## src/rtl/encoder_proj_pkg.sv

```systemverilog
// Shared constants, output FSM state type and the Hamming(7,4) helpers for encoder_proj.
package encoder_proj_pkg;

  localparam int DATA_W = 4;
  localparam int CW_W   = 7;

  typedef enum logic {
    ST_EMPTY  = 1'b0,
    ST_LOADED = 1'b1
  } enc_state_e;

  // Codeword bit i is Hamming position i+1: {d3,d2,d1,p2,d0,p1,p0}
  function automatic logic [CW_W-1:0] hamming74_enc(input logic [DATA_W-1:0] d);
    logic p0;
    logic p1;
    logic p2;
    p0 = d[0] ^ d[1] ^ d[3];
    p1 = d[0] ^ d[2] ^ d[3];
    p2 = d[1] ^ d[2] ^ d[3];
    return {d[3], d[2], d[1], p2, d[0], p1, p0};
  endfunction

  function automatic logic [CW_W-1:0] flip_mask(input logic [2:0] n);
    logic [CW_W-1:0] m;
    if (n == 3'd0) begin
      m = 7'b0000000;
    end else begin
      m = 7'b0000001 << (n - 3'd1);
    end
    return m;
  endfunction

endpackage

```

## src/rtl/encoder_proj_fifo.sv

```systemverilog
// Nibble FIFO for encoder_proj; power-of-two depth, pointers carry one extra wrap bit.
module encoder_proj_fifo #(
  parameter int DEPTH = 4,
  parameter int WIDTH = 4
) (
  input  logic             clock,
  input  logic             reset,
  input  logic             push,
  input  logic [WIDTH-1:0] wdata,
  input  logic             pop,
  output logic             full,
  output logic             empty,
  output logic [WIDTH-1:0] rdata
);

  localparam int AW = (DEPTH > 1) ? $clog2(DEPTH) : 1;
  localparam logic [AW:0] PTR_ONE = {{AW{1'b0}}, 1'b1};

  logic [WIDTH-1:0] mem_q [DEPTH];
  logic [AW:0]      wptr_q;
  logic [AW:0]      wptr_d;
  logic [AW:0]      rptr_q;
  logic [AW:0]      rptr_d;
  logic             do_push;
  logic             do_pop;

  assign empty   = (wptr_q == rptr_q);
  assign full    = (wptr_q[AW] != rptr_q[AW]) && (wptr_q[AW-1:0] == rptr_q[AW-1:0]);
  assign rdata   = mem_q[rptr_q[AW-1:0]];
  assign do_push = push && !full;
  assign do_pop  = pop && !empty;

  always_comb begin
    wptr_d = wptr_q;
    rptr_d = rptr_q;
    if (do_push) begin
      wptr_d = wptr_q + PTR_ONE;
    end else begin
      wptr_d = wptr_q;
    end
    if (do_pop) begin
      rptr_d = rptr_q + PTR_ONE;
    end else begin
      rptr_d = rptr_q;
    end
  end

  always_ff @(posedge clock or posedge reset) begin
    if (reset) begin
      wptr_q <= '0;
      rptr_q <= '0;
    end else begin
      wptr_q <= wptr_d;
      rptr_q <= rptr_d;
    end
  end

  // Storage is not reset: entries are only ever read after being written.
  always_ff @(posedge clock) begin
    if (do_push) begin
      mem_q[wptr_q[AW-1:0]] <= wdata;
    end
  end

endmodule

```

## src/rtl/encoder_proj.sv

```systemverilog
// Hamming(7,4) encoder: nibble FIFO feeding a registered valid/ready codeword stage.
// Optional ENC_ERR_INJECT_EN adds err_flip to invert one codeword bit on load.
module encoder_proj
  import encoder_proj_pkg::*;
#(
  parameter int FIFO_DEPTH = 4,
  parameter int CNT_W      = 16
) (
  input  logic              clock,
  input  logic              reset,
  input  logic              in_valid,
  output logic              in_ready,
  input  logic [DATA_W-1:0] in_data,
  output logic              out_valid,
  input  logic              out_ready,
  output logic [CW_W-1:0]   io_out,
`ifdef ENC_ERR_INJECT_EN
  input  logic [2:0]        err_flip,
`endif
  output logic [CNT_W-1:0]  sent_count
);

  localparam logic [CNT_W-1:0] CNT_MAX = '1;
  localparam logic [CNT_W-1:0] CNT_ONE = {{(CNT_W-1){1'b0}}, 1'b1};

  enc_state_e        state_q;
  logic [CW_W-1:0]   io_out_q;
  logic              out_valid_q;
  logic [CNT_W-1:0]  cnt_q;
  logic [CNT_W-1:0]  cnt_d;
  logic              fifo_full;
  logic              fifo_empty;
  logic [DATA_W-1:0] fifo_head;
  logic              load;
  logic              fire;
  logic [CW_W-1:0]   err_mask;
  logic [CW_W-1:0]   next_cw;

  encoder_proj_fifo #(
    .DEPTH (FIFO_DEPTH),
    .WIDTH (DATA_W)
  ) u_fifo (
    .clock (clock),
    .reset (reset),
    .push  (in_valid),
    .wdata (in_data),
    .pop   (load),
    .full  (fifo_full),
    .empty (fifo_empty),
    .rdata (fifo_head)
  );

`ifdef ENC_ERR_INJECT_EN
  assign err_mask = flip_mask(err_flip);
`else
  assign err_mask = 7'b0000000;
`endif

  // A full FIFO refuses input even when the head is leaving this cycle.
  assign in_ready = !fifo_full;
  assign fire     = (state_q == ST_LOADED) && out_ready;
  assign load     = !fifo_empty && ((state_q == ST_EMPTY) || out_ready);
  assign next_cw  = hamming74_enc(fifo_head) ^ err_mask;

  always_ff @(posedge clock or posedge reset) begin
    if (reset) begin
      state_q     <= ST_EMPTY;
      io_out_q    <= 7'b0000000;
      out_valid_q <= 1'b0;
    end else begin
      case (state_q)
        ST_EMPTY: begin
          if (load) begin
            io_out_q    <= next_cw;
            out_valid_q <= 1'b1;
            state_q     <= ST_LOADED;
          end else begin
            state_q     <= ST_EMPTY;
          end
        end
        ST_LOADED: begin
          if (out_ready && load) begin
            io_out_q    <= next_cw;
            out_valid_q <= 1'b1;
            state_q     <= ST_LOADED;
          end else if (out_ready) begin
            out_valid_q <= 1'b0;
            state_q     <= ST_EMPTY;
          end else begin
            state_q     <= ST_LOADED;
          end
        end
        default: begin
          out_valid_q <= 1'b0;
          state_q     <= ST_EMPTY;
        end
      endcase
    end
  end

  always_comb begin
    cnt_d = cnt_q;
    if (fire && (cnt_q != CNT_MAX)) begin
      cnt_d = cnt_q + CNT_ONE;
    end else begin
      cnt_d = cnt_q;
    end
  end

  always_ff @(posedge clock or posedge reset) begin
    if (reset) begin
      cnt_q <= '0;
    end else begin
      cnt_q <= cnt_d;
    end
  end

  assign io_out     = io_out_q;
  assign out_valid  = out_valid_q;
  assign sent_count = cnt_q;

endmodule

```

## config.mk

```make
export PLATFORM = ihp-sg13g2
export DESIGN_NAME = encoder_proj
export DESIGN_NICKNAME = d
export VERILOG_FILES = /design/src/rtl/encoder_proj_pkg.sv /design/src/rtl/encoder_proj_fifo.sv /design/src/rtl/encoder_proj.sv
export SDC_FILE = /design/constraint.sdc
export NUM_CORES = 1
export LEC_CHECK = 0
export BUFFER_PORTS_ARGS = -buffer_cell sg13g2_buf_2
export CAP_MARGIN = 20
export CORE_ASPECT_RATIO = 1.2
export CORE_MARGIN = 25
export CORE_UTILIZATION = 61
export CTS_CLUSTER_SIZE = 5
export DETAILED_ROUTE_END_ITERATION = 7
export HOLD_SLACK_MARGIN = 0.1
export PLACE_DENSITY = 0.88
export SLEW_MARGIN = 30
export SYNTH_ARGS = -nofsm -noshare
export SYNTH_HDL_FRONTEND = slang
export SYNTH_HIERARCHICAL = 1
export SYNTH_SLANG_ARGS = --single-unit
```

## constraint.sdc

```tcl
create_clock -name clock -period 4.35 [get_ports clock]
set_clock_uncertainty 0.2 [all_clocks]
set_input_delay 0.87 -clock clock [delete_from_list [all_inputs] [get_ports clock]]
set_output_delay 0.87 -clock clock [all_outputs]
set_load 0.02 [all_outputs]
```

==> impl_metrics.env, run 1 <==
export IMPL_status="completed"
export IMPL_r2r_start="u_fifo/rptr_q[0]"
export IMPL_setup_worst_path_class="reg -> out"
export IMPL_setup_viol=0
export IMPL_min_period_ns=2.30
export IMPL_wl_per_cell_um=24.4
export IMPL_synth_area_top_cells="dfrbpq_1 56%, mux2_1 11%, xnor2_1 6.0%, mux4_1 3.7%, nand3_1 2.2%"
export IMPL_hp_start="sent_count[11]"
export IMPL_fin_setup_tns_ns=0
export IMPL_arrival_ns=1.23
export IMPL_vias_per_cell=5.87
export IMPL_dp_slack_ns=2.27
export IMPL_yosys_area_top_type="dfrbpq_1"
export IMPL_grt_overflow_total=0
export IMPL_cp_end_kind="output port"
export IMPL_critPathRequiredTime_ns=3.28
export IMPL_coreArea_sq_mm=0.00643
export IMPL_synth_seq_cells=47
export IMPL_drv_fanout=0
export IMPL_rsz0062_at_grt="no"
export IMPL_grtUsagemetal2=0.134
export IMPL_dieArea_sq_mm=0.0175
export IMPL_final_cell_mix="47 x dfrbpq_1, 32 x buf_2, 24 x mux2_1"
export IMPL_layout_commonest_cell="dfrbpq_1"
export IMPL_fin_crit_sh=0.530
export IMPL_fill_cells=286
export IMPL_fp_row_count=23
export IMPL_fp_dieH_um=140
export IMPL_synth_cell_type_count=31
export IMPL_dr_pass1_iters=4
export IMPL_grt_first_pass_wirelength_um=9780
export IMPL_synthFlopType="dfrbpq_1"
export IMPL_area_delta_synth_final_pct=11.4
export IMPL_grt_max_degree=9
export IMPL_path_clk_slew_ns=0.04
export IMPL_drv_slew=0
export IMPL_leakagePower_uw=0.144
export IMPL_cap_violations=0
export IMPL_ys_seq_area_frac=0.562
export IMPL_syn_cell_area_sq_mm=0.00410
export IMPL_worst_pin_slew_ns=0.377
export IMPL_boundaryPins=33
export IMPL_cts_resized=0
export IMPL_ir_worst_vdd_mv=2.81
export IMPL_root_buffer="buf_4"
export IMPL_vias=1437
export IMPL_start_util=0.638
export IMPL_finalWirelength_um=5990
export IMPL_antenna_found_initial=0
export IMPL_first_iter_violations=74
export IMPL_n_tap_cell=0
export IMPL_fmax_ghz=0.434
export IMPL_nNetsFinal=254
export IMPL_final_setup_worst_slack_ns=2.05
export IMPL_h_tree_depth=3
export IMPL_hold_viol_final=0
export IMPL_clock_sinks=47
export IMPL_grtUsagemetal3=0.0746
export IMPL_place_port_buffers=32
export IMPL_die_w_um=125
export IMPL_startpoint="u_fifo/rptr_q[0]"
export IMPL_netlist_area_leader_share=0.562
export IMPL_drtAntennaViolNets=0
export IMPL_clk_latency_ns=0.23
export IMPL_track_usage=0.0503
export IMPL_holdPathStages=1
export IMPL_power_density_mw_per_mm2=358
export IMPL_tritoncts="done"
export IMPL_cp_start_kind="flop"
export IMPL_cts_setup_buffers=0
export IMPL_insertedDiodeCount=0
export IMPL_synth_cells=188
export IMPL_drive_above_1_share=0.184
export IMPL_rr_worst_depth=6
export IMPL_use_metal4=0
export IMPL_hold_path_class="reg -> reg"
export IMPL_drc=0
export IMPL_globalplace_congestion=0.513
export IMPL_relSlewSlack=0.850
export IMPL_crit_fanout=8
export IMPL_grt_pass1_vias=1535
export IMPL_hold_buffers=1
export IMPL_cts_made_buffers=9
export IMPL_clk_path_buf_depth=2
export IMPL_avgSynthCellArea_sq_um=21.8
export IMPL_busiest_layer="Metal2"
export IMPL_ys_warn_count=4
export IMPL_post_dp_hpwl_um=4620
-- Yosys cell counts (2+ instances only) --
cell type / count
o21ai_1: 3
and2_1: 2
nor2_1: 8
nor4_1: 2
mux2_1: 24
dfrbpq_1: 47
buf_4: 3
nand3_1: 10
xor2_1: 4
nand2_1: 10
xnor2_1: 17
nand4_1: 7
and4_1: 2
or3_1: 2
inv_1: 14
nor4_2: 3
nor3_1: 4
mux4_1: 4
a21oi_1: 9
or2_1: 2
-- logic make-up after synthesis --
logic type | after synthesis | synth area share
AND/OR/NAND/NOR | 57 | 0.139
flip-flops | 47 | 0.562
other | 1 | 0.00177
multiplexers | 28 | 0.143
buffers and inverters | 20 | 0.0478
XOR/XNOR | 21 | 0.0744
AO/OA/AOI/OAI | 14 | 0.0323
-- flip-flops by register name (all words and copies together), names as in the netlist --
name,flops
u_fifo/mem_q,16
u_fifo/rptr_q,3
io_out,7
out_valid,1
state_q,1
sent_count,16
u_fifo/wptr_q,3
-- metrics by stage --
step	std cells	util	cell area, sq um	hold WS (ns)	power (uW)
after CTS	245	0.711	4570	0.106	1650
after global routing	245	0.711	4570	0.123	1730
after detailed placement	234	0.687	4410	0.0826	1490
after global placement	234	0.687	4410	0.0788	1460
final	245	0.711	4570	0.104	1630
after floorplan	203	-	4210	0.0985	1370
-- worst max-delay path, cell delays in order, from the launching register on --
cell,delay (ns)
dfrbpq_1,0.36
xnor2_1,0.20
nand3_1,0.25
inv_1,0.07
inv_1,0.04
buf_2,0.09
-- routing by layer --
metal	vias up	wire [um]
Metal1	798	-
Metal2	623	3410
Metal3	16	2510
Metal4	0	61
Metal5	-	0
-- worst paths after layout --
check	slack (ns)	endpoint
setup / recovery	2.05	in_ready
hold / removal	0.10	sent_count[11]
setup reg to reg	2.67	io_out[2]
hold reg to reg	0.10	sent_count[11]
max in group asynchronous	2.69	sent_count[11]
min in group asynchronous	0.72	state_q
-- cell type report --
| class | count | area [sq um] | area share |
|---|---|---|---|
| inverters | 14 | 76.2 | 0.0167 |
| flip-flops and latches | 47 | 2300 | 0.504 |
| clock buffers | 9 | 131 | 0.0286 |
| tie cells | 16 | 116 | 0.0254 |
| repair buffers | 38 | 343 | 0.0751 |
| multi-input cells | 120 | 1590 | 0.349 |
| clock inverters | 1 | 5.44 | 0.00119 |
-- report_power, final --
group	total [uW]	switching, uW	internal [uW]
clock network	163	86.5	76.6
logic	531	236	295
registers	939	102	838
Note: power is estimated with default switching activity, not from simulation.
==> inputs of run 2 (changes only) <==
- CORE_UTILIZATION: 61 -> 51
- PLACE_DENSITY: 0.88 -> 0.78
- clock period: 4.35 -> 2 ns (I/O delays scaled with it)
==> impl_metrics.env, run 2 (synthesized netlist as in run 1, its figures left out) <==
export IMPL_post_dp_hpwl_um=4700
export IMPL_grt_first_pass_wirelength_um=9530
export IMPL_h_tree_depth=3
export IMPL_drv_fanout=0
export IMPL_setup_worst_path_class="reg -> out"
export IMPL_dp_cells=235
export IMPL_arrival_ns=1.14
export IMPL_nNetsFinal=255
export IMPL_drtAntennaViolNets=0
export IMPL_fin_setup_tns_ns=0
export IMPL_start_util=0.535
export IMPL_globalplace_congestion=0.537
export IMPL_hold_path_class="reg -> reg"
export IMPL_r2r_end="io_out[1]"
export IMPL_cp_end_kind="output port"
export IMPL_min_period_ns=1.74
export IMPL_r2r_start="u_fifo/rptr_q[1]"
export IMPL_wl_metal3_um=2630
export IMPL_crit_fanout=7
export IMPL_critPathRequiredTime_ns=1.40
export IMPL_area_delta_synth_final_pct=11.6
export IMPL_grt_pass1_vias=1499
export IMPL_r2r_setup_slack_ns=0.44
export IMPL_drv_slew=0
export IMPL_path_clk_slew_ns=0.05
export IMPL_root_buffer="buf_4"
export IMPL_final_cell_mix="47 x dfrbpq_1, 32 x buf_2, 24 x mux2_1"
export IMPL_relSlewSlack=0.874
export IMPL_tritoncts="done"
export IMPL_cap_violations=0
export IMPL_seqCellArea_sq_mm=0.00230
export IMPL_antenna_found_initial=0
export IMPL_place_area_sq_mm=0.00442
export IMPL_holdPathStages=1
export IMPL_cp_start_kind="flop"
export IMPL_power_density_mw_per_mm2=776
export IMPL_boundaryPins=33
export IMPL_clk_latency_ns=0.22
export IMPL_worst_pin_slew_ns=0.316
export IMPL_vias=1445
export IMPL_dr_wl_metal4_um=103
export IMPL_layout_commonest_cell="dfrbpq_1"
export IMPL_insertedDiodeCount=0
export IMPL_whs_endpoint="sent_count[11]"
export IMPL_wl_per_cell_um=24.0
export IMPL_instances_no_fill=246
export IMPL_final_area_sq_mm=0.00457
export IMPL_track_usage=0.0442
export IMPL_finalWirelength_um=5910
export IMPL_place_port_buffers=32
export IMPL_clock_sinks=47
export IMPL_fmax_ghz=0.574
export IMPL_leakagePower_uw=0.217
export IMPL_n_tap_cell=0
export IMPL_wl_metal2_um=3170
export IMPL_ir_worst_vdd_mv=4.96
export IMPL_cts_setup_buffers=0
export IMPL_grt_max_degree=9
export IMPL_multiInputGateArea_sq_mm=0.00159
export IMPL_rr_worst_depth=6
export IMPL_top_layer_used="Metal4"
export IMPL_fill_cells=400
export IMPL_clk_path_buf_depth=2
export IMPL_dieArea_sq_mm=0.0195
export IMPL_first_iter_violations=60
export IMPL_setup_viol=0
export IMPL_hp_start="sent_count[11]"
export IMPL_rsz0062_at_grt="no"
export IMPL_fp_dieH_um=148
export IMPL_status="completed"
export IMPL_hold_viol_final=0
export IMPL_grt_overflow_total=0
export IMPL_coreArea_sq_mm=0.00767
export IMPL_drive_above_1_share=0.183
export IMPL_vias_per_cell=5.87
export IMPL_cts_made_buffers=9
export IMPL_holdWs_ns=0.0994
export IMPL_fp_row_count=25
export IMPL_drc=0
export IMPL_die_w_um=132
export IMPL_dr_pass1_iters=4
export IMPL_fin_crit_sh=0.872
## run 2: report_power, final
part | total, uW | internal (uW) | switching [uW]
Sequential | 2030 | 1820 | 204
Clock | 359 | 167 | 192
Combinational | 1170 | 645 | 520
Total | 3550 | 2630 | 916
## run 2: metal layers
| layer | GRT usage | up-vias |
|---|---|---|
| Metal3 | 0.0705 | 20 |
| Metal4 | 0 | 0 |
| Metal5 | 0 | - |
| Metal2 | 0.111 | 624 |
| Metal1 | - | 801 |
## run 2: area by class of cell
class	instances	share of cell area
flip-flops and latches	47	0.503
tie cells	16	0.0254
clock buffers	9	0.0286
multi-input cells	120	0.348
repair buffers	39	0.0766
clock inverters	1	0.00119
inverters	14	0.0167
## run 2: repair_timing
action,4_1_cts,5_1_grt
hold endpoints to repair,1,0
hold buffers,1,0
gates resized for setup,0,0
## run 2: worst max-delay path, stage by stage (launching register included)
cell and delay, ns:
dfrbpq_1 0.30, xnor2_1 0.17, nand3_1 0.25, inv_1 0.07, inv_1 0.04, buf_2 0.09
## run 2: worst max-delay path by stage
stage / slack, ns / from / endpoint / cells after the start
floorplan: 0.62 / u_fifo/rptr_q[0] / u_fifo/rptr_q[2] / 8
global placement: 0.44 / out_ready / sent_count[14] / 6
detailed placement: 0.39 / out_ready / sent_count[14] / 6
CTS: 0.23 / u_fifo/rptr_q[1] / in_ready / 5
global route: 0.11 / u_fifo/rptr_q[1] / in_ready / 5
finish: 0.26 / u_fifo/rptr_q[1] / in_ready / 5
## run 2: through the flow
step,setup WS (ns),power [uW],utilization
floorplan,0.619,2980,-
global placement,0.440,3180,0.577
detailed placement,0.386,3220,0.577
CTS,0.234,3590,0.597
global route,0.109,3780,0.597
finish,0.257,3550,0.597
==> inputs of run 3 (changes only) <==
- REMOVE_ABC_BUFFERS: not set -> 1
==> impl_metrics.env, run 3 (synthesized netlist as in run 1, its figures left out) <==
export IMPL_drv_fanout=0
export IMPL_wl_per_cell_um=24.7
export IMPL_post_dp_hpwl_um=4720
export IMPL_area_delta_synth_final_pct=11.6
export IMPL_worst_pin_slew_ns=0.338
export IMPL_p_comb_frac=0.327
export IMPL_fill_cells=397
export IMPL_leakagePower_uw=0.217
export IMPL_final_cell_mix="47 x dfrbpq_1, 32 x buf_2, 24 x mux2_1"
export IMPL_fp_row_count=25
export IMPL_min_period_ns=1.78
export IMPL_relSlewSlack=0.865
export IMPL_antenna_found_initial=0
export IMPL_p_int_uw=2630
export IMPL_tritoncts="done"
export IMPL_crit_fanout=7
export IMPL_cap_violations=0
export IMPL_clk_path_buf_depth=2
export IMPL_drtAntennaViolNets=0
export IMPL_start_util=0.535
export IMPL_die_w_um=132
export IMPL_cp_end_kind="output port"
export IMPL_hold_viol_final=0
export IMPL_critPathRequiredTime_ns=1.40
export IMPL_holdWs_ns=0.108
export IMPL_drive_above_1_share=0.183
export IMPL_setup_worst_path_class="reg -> out"
export IMPL_n_tap_cell=0
export IMPL_switching_power_uw=917
export IMPL_arrival_ns=1.18
export IMPL_rsz0062_at_grt="no"
export IMPL_fp_dieH_um=148
export IMPL_grt_pass1_vias=1520
export IMPL_clock_sinks=47
export IMPL_grt_first_pass_wirelength_um=9910
export IMPL_first_iter_violations=50
export IMPL_dieArea_sq_mm=0.0195
export IMPL_switching_share=0.258
export IMPL_fmax_ghz=0.561
export IMPL_drv_slew=0
export IMPL_boundaryPins=33
export IMPL_cts_resized=0
export IMPL_track_usage=0.0462
export IMPL_fin_setup_tns_ns=0
export IMPL_place_port_buffers=32
export IMPL_nNetsFinal=255
export IMPL_setup_viol=0
export IMPL_vias=1407
export IMPL_clockPowerShare=0.101
export IMPL_ir_worst_vdd_mv=3.91
export IMPL_p_seq_frac=0.573
export IMPL_root_buffer="buf_4"
export IMPL_multiInputGateArea_sq_mm=0.00159
export IMPL_final_util=0.597
export IMPL_cts_made_buffers=9
export IMPL_vias_per_cell=5.72
export IMPL_instances_no_fill=246
export IMPL_grt_max_degree=9
export IMPL_grt_overflow_total=0
export IMPL_path_clk_slew_ns=0.05
export IMPL_globalplace_congestion=0.523
export IMPL_cp_start_kind="flop"
export IMPL_dp_cells=235
export IMPL_status="completed"
export IMPL_fin_crit_sh=0.892
export IMPL_h_tree_depth=3
export IMPL_insertedDiodeCount=0
export IMPL_layout_commonest_cell="dfrbpq_1"
export IMPL_power_density_mw_per_mm2=776
export IMPL_hold_path_class="reg -> reg"
export IMPL_dr_pass1_iters=4
export IMPL_drc=0
export IMPL_finalWirelength_um=6060
export IMPL_coreArea_sq_mm=0.00767
export IMPL_cts_setup_buffers=0
export IMPL_seqCellArea_sq_mm=0.00230
export IMPL_clk_latency_ns=0.23
run 3: cell counts in the layout (fill, tap and decap cells not counted):
No cell type changed its count.
run 3: metrics by stage:
| stage | total power [uW] | area, sq um | worst slack (ns) |
|---|---|---|---|
| 2_1_floorplan | 2900 | 4090 | 0.437 |
| 6_report | 3550 | 4570 | 0.217 |
| 3_3_place_gp | 3190 | 4420 | 0.423 |
| 5_1_grt | 3760 | 4570 | 0.0812 |
| 4_1_cts | 3590 | 4570 | 0.205 |
| 3_5_place_dp | 3230 | 4420 | 0.394 |
run 3: area by class of cell:
class	instances	area share
Multi-Input combinational cell	120	0.348
Clock inverter	1	0.00119
Tie cell	16	0.0254
Clock buffer	9	0.0286
Inverter	14	0.0167
Timing Repair Buffer	39	0.0766
Sequential cell	47	0.503
run 3: power by group through the flow:
stage	sequential, uW	combinational, uW	clock [uW]
final	2030	1160	357
after global routing	2080	1280	410
after CTS	2040	1180	373
after detailed placement	2060	1170	0
after global placement	2040	1140	0
after floorplan	2090	818	0
run 3: layer usage:
layer	vias up	GRT usage	wire length, um	part of all wire
Metal5	-	0	0	0
Metal3	8	0.0696	2600	0.43
Metal1	801	-	-	-
Metal4	0	0	37	0.0061
Metal2	598	0.122	3430	0.57
run 3: final timing paths:
| kind | slack [ns] | startpoint | end | cells past startpoint |
|---|---|---|---|---|
| worst min-delay path | 0.11 | sent_count[6] | sent_count[6] | 1 |
| max in group asynchronous | 1.00 | reset | sent_count[6] | 3 |
| worst max-delay path | 0.22 | u_fifo/rptr_q[1] | in_ready | 5 |
| min in group asynchronous | 0.31 | reset | io_out[2] | 2 |
| worst min register to register | 0.11 | sent_count[6] | sent_count[6] | 1 |
| worst max register to register | 0.43 | u_fifo/rptr_q[1] | io_out[5] | 6 |
run 3: repair_timing:
item,CTS,global route
endpoints found under the setup margin,0,0
hold buffers,1,0
hold endpoints to repair,1,0
run 3: worst max-delay path, stage by stage, from the launching register on:
cell	delay [ns]
dfrbpq_1	0.30
xnor2_1	0.19
nand3_1	0.26
inv_1	0.07
inv_1	0.04
buf_2	0.09
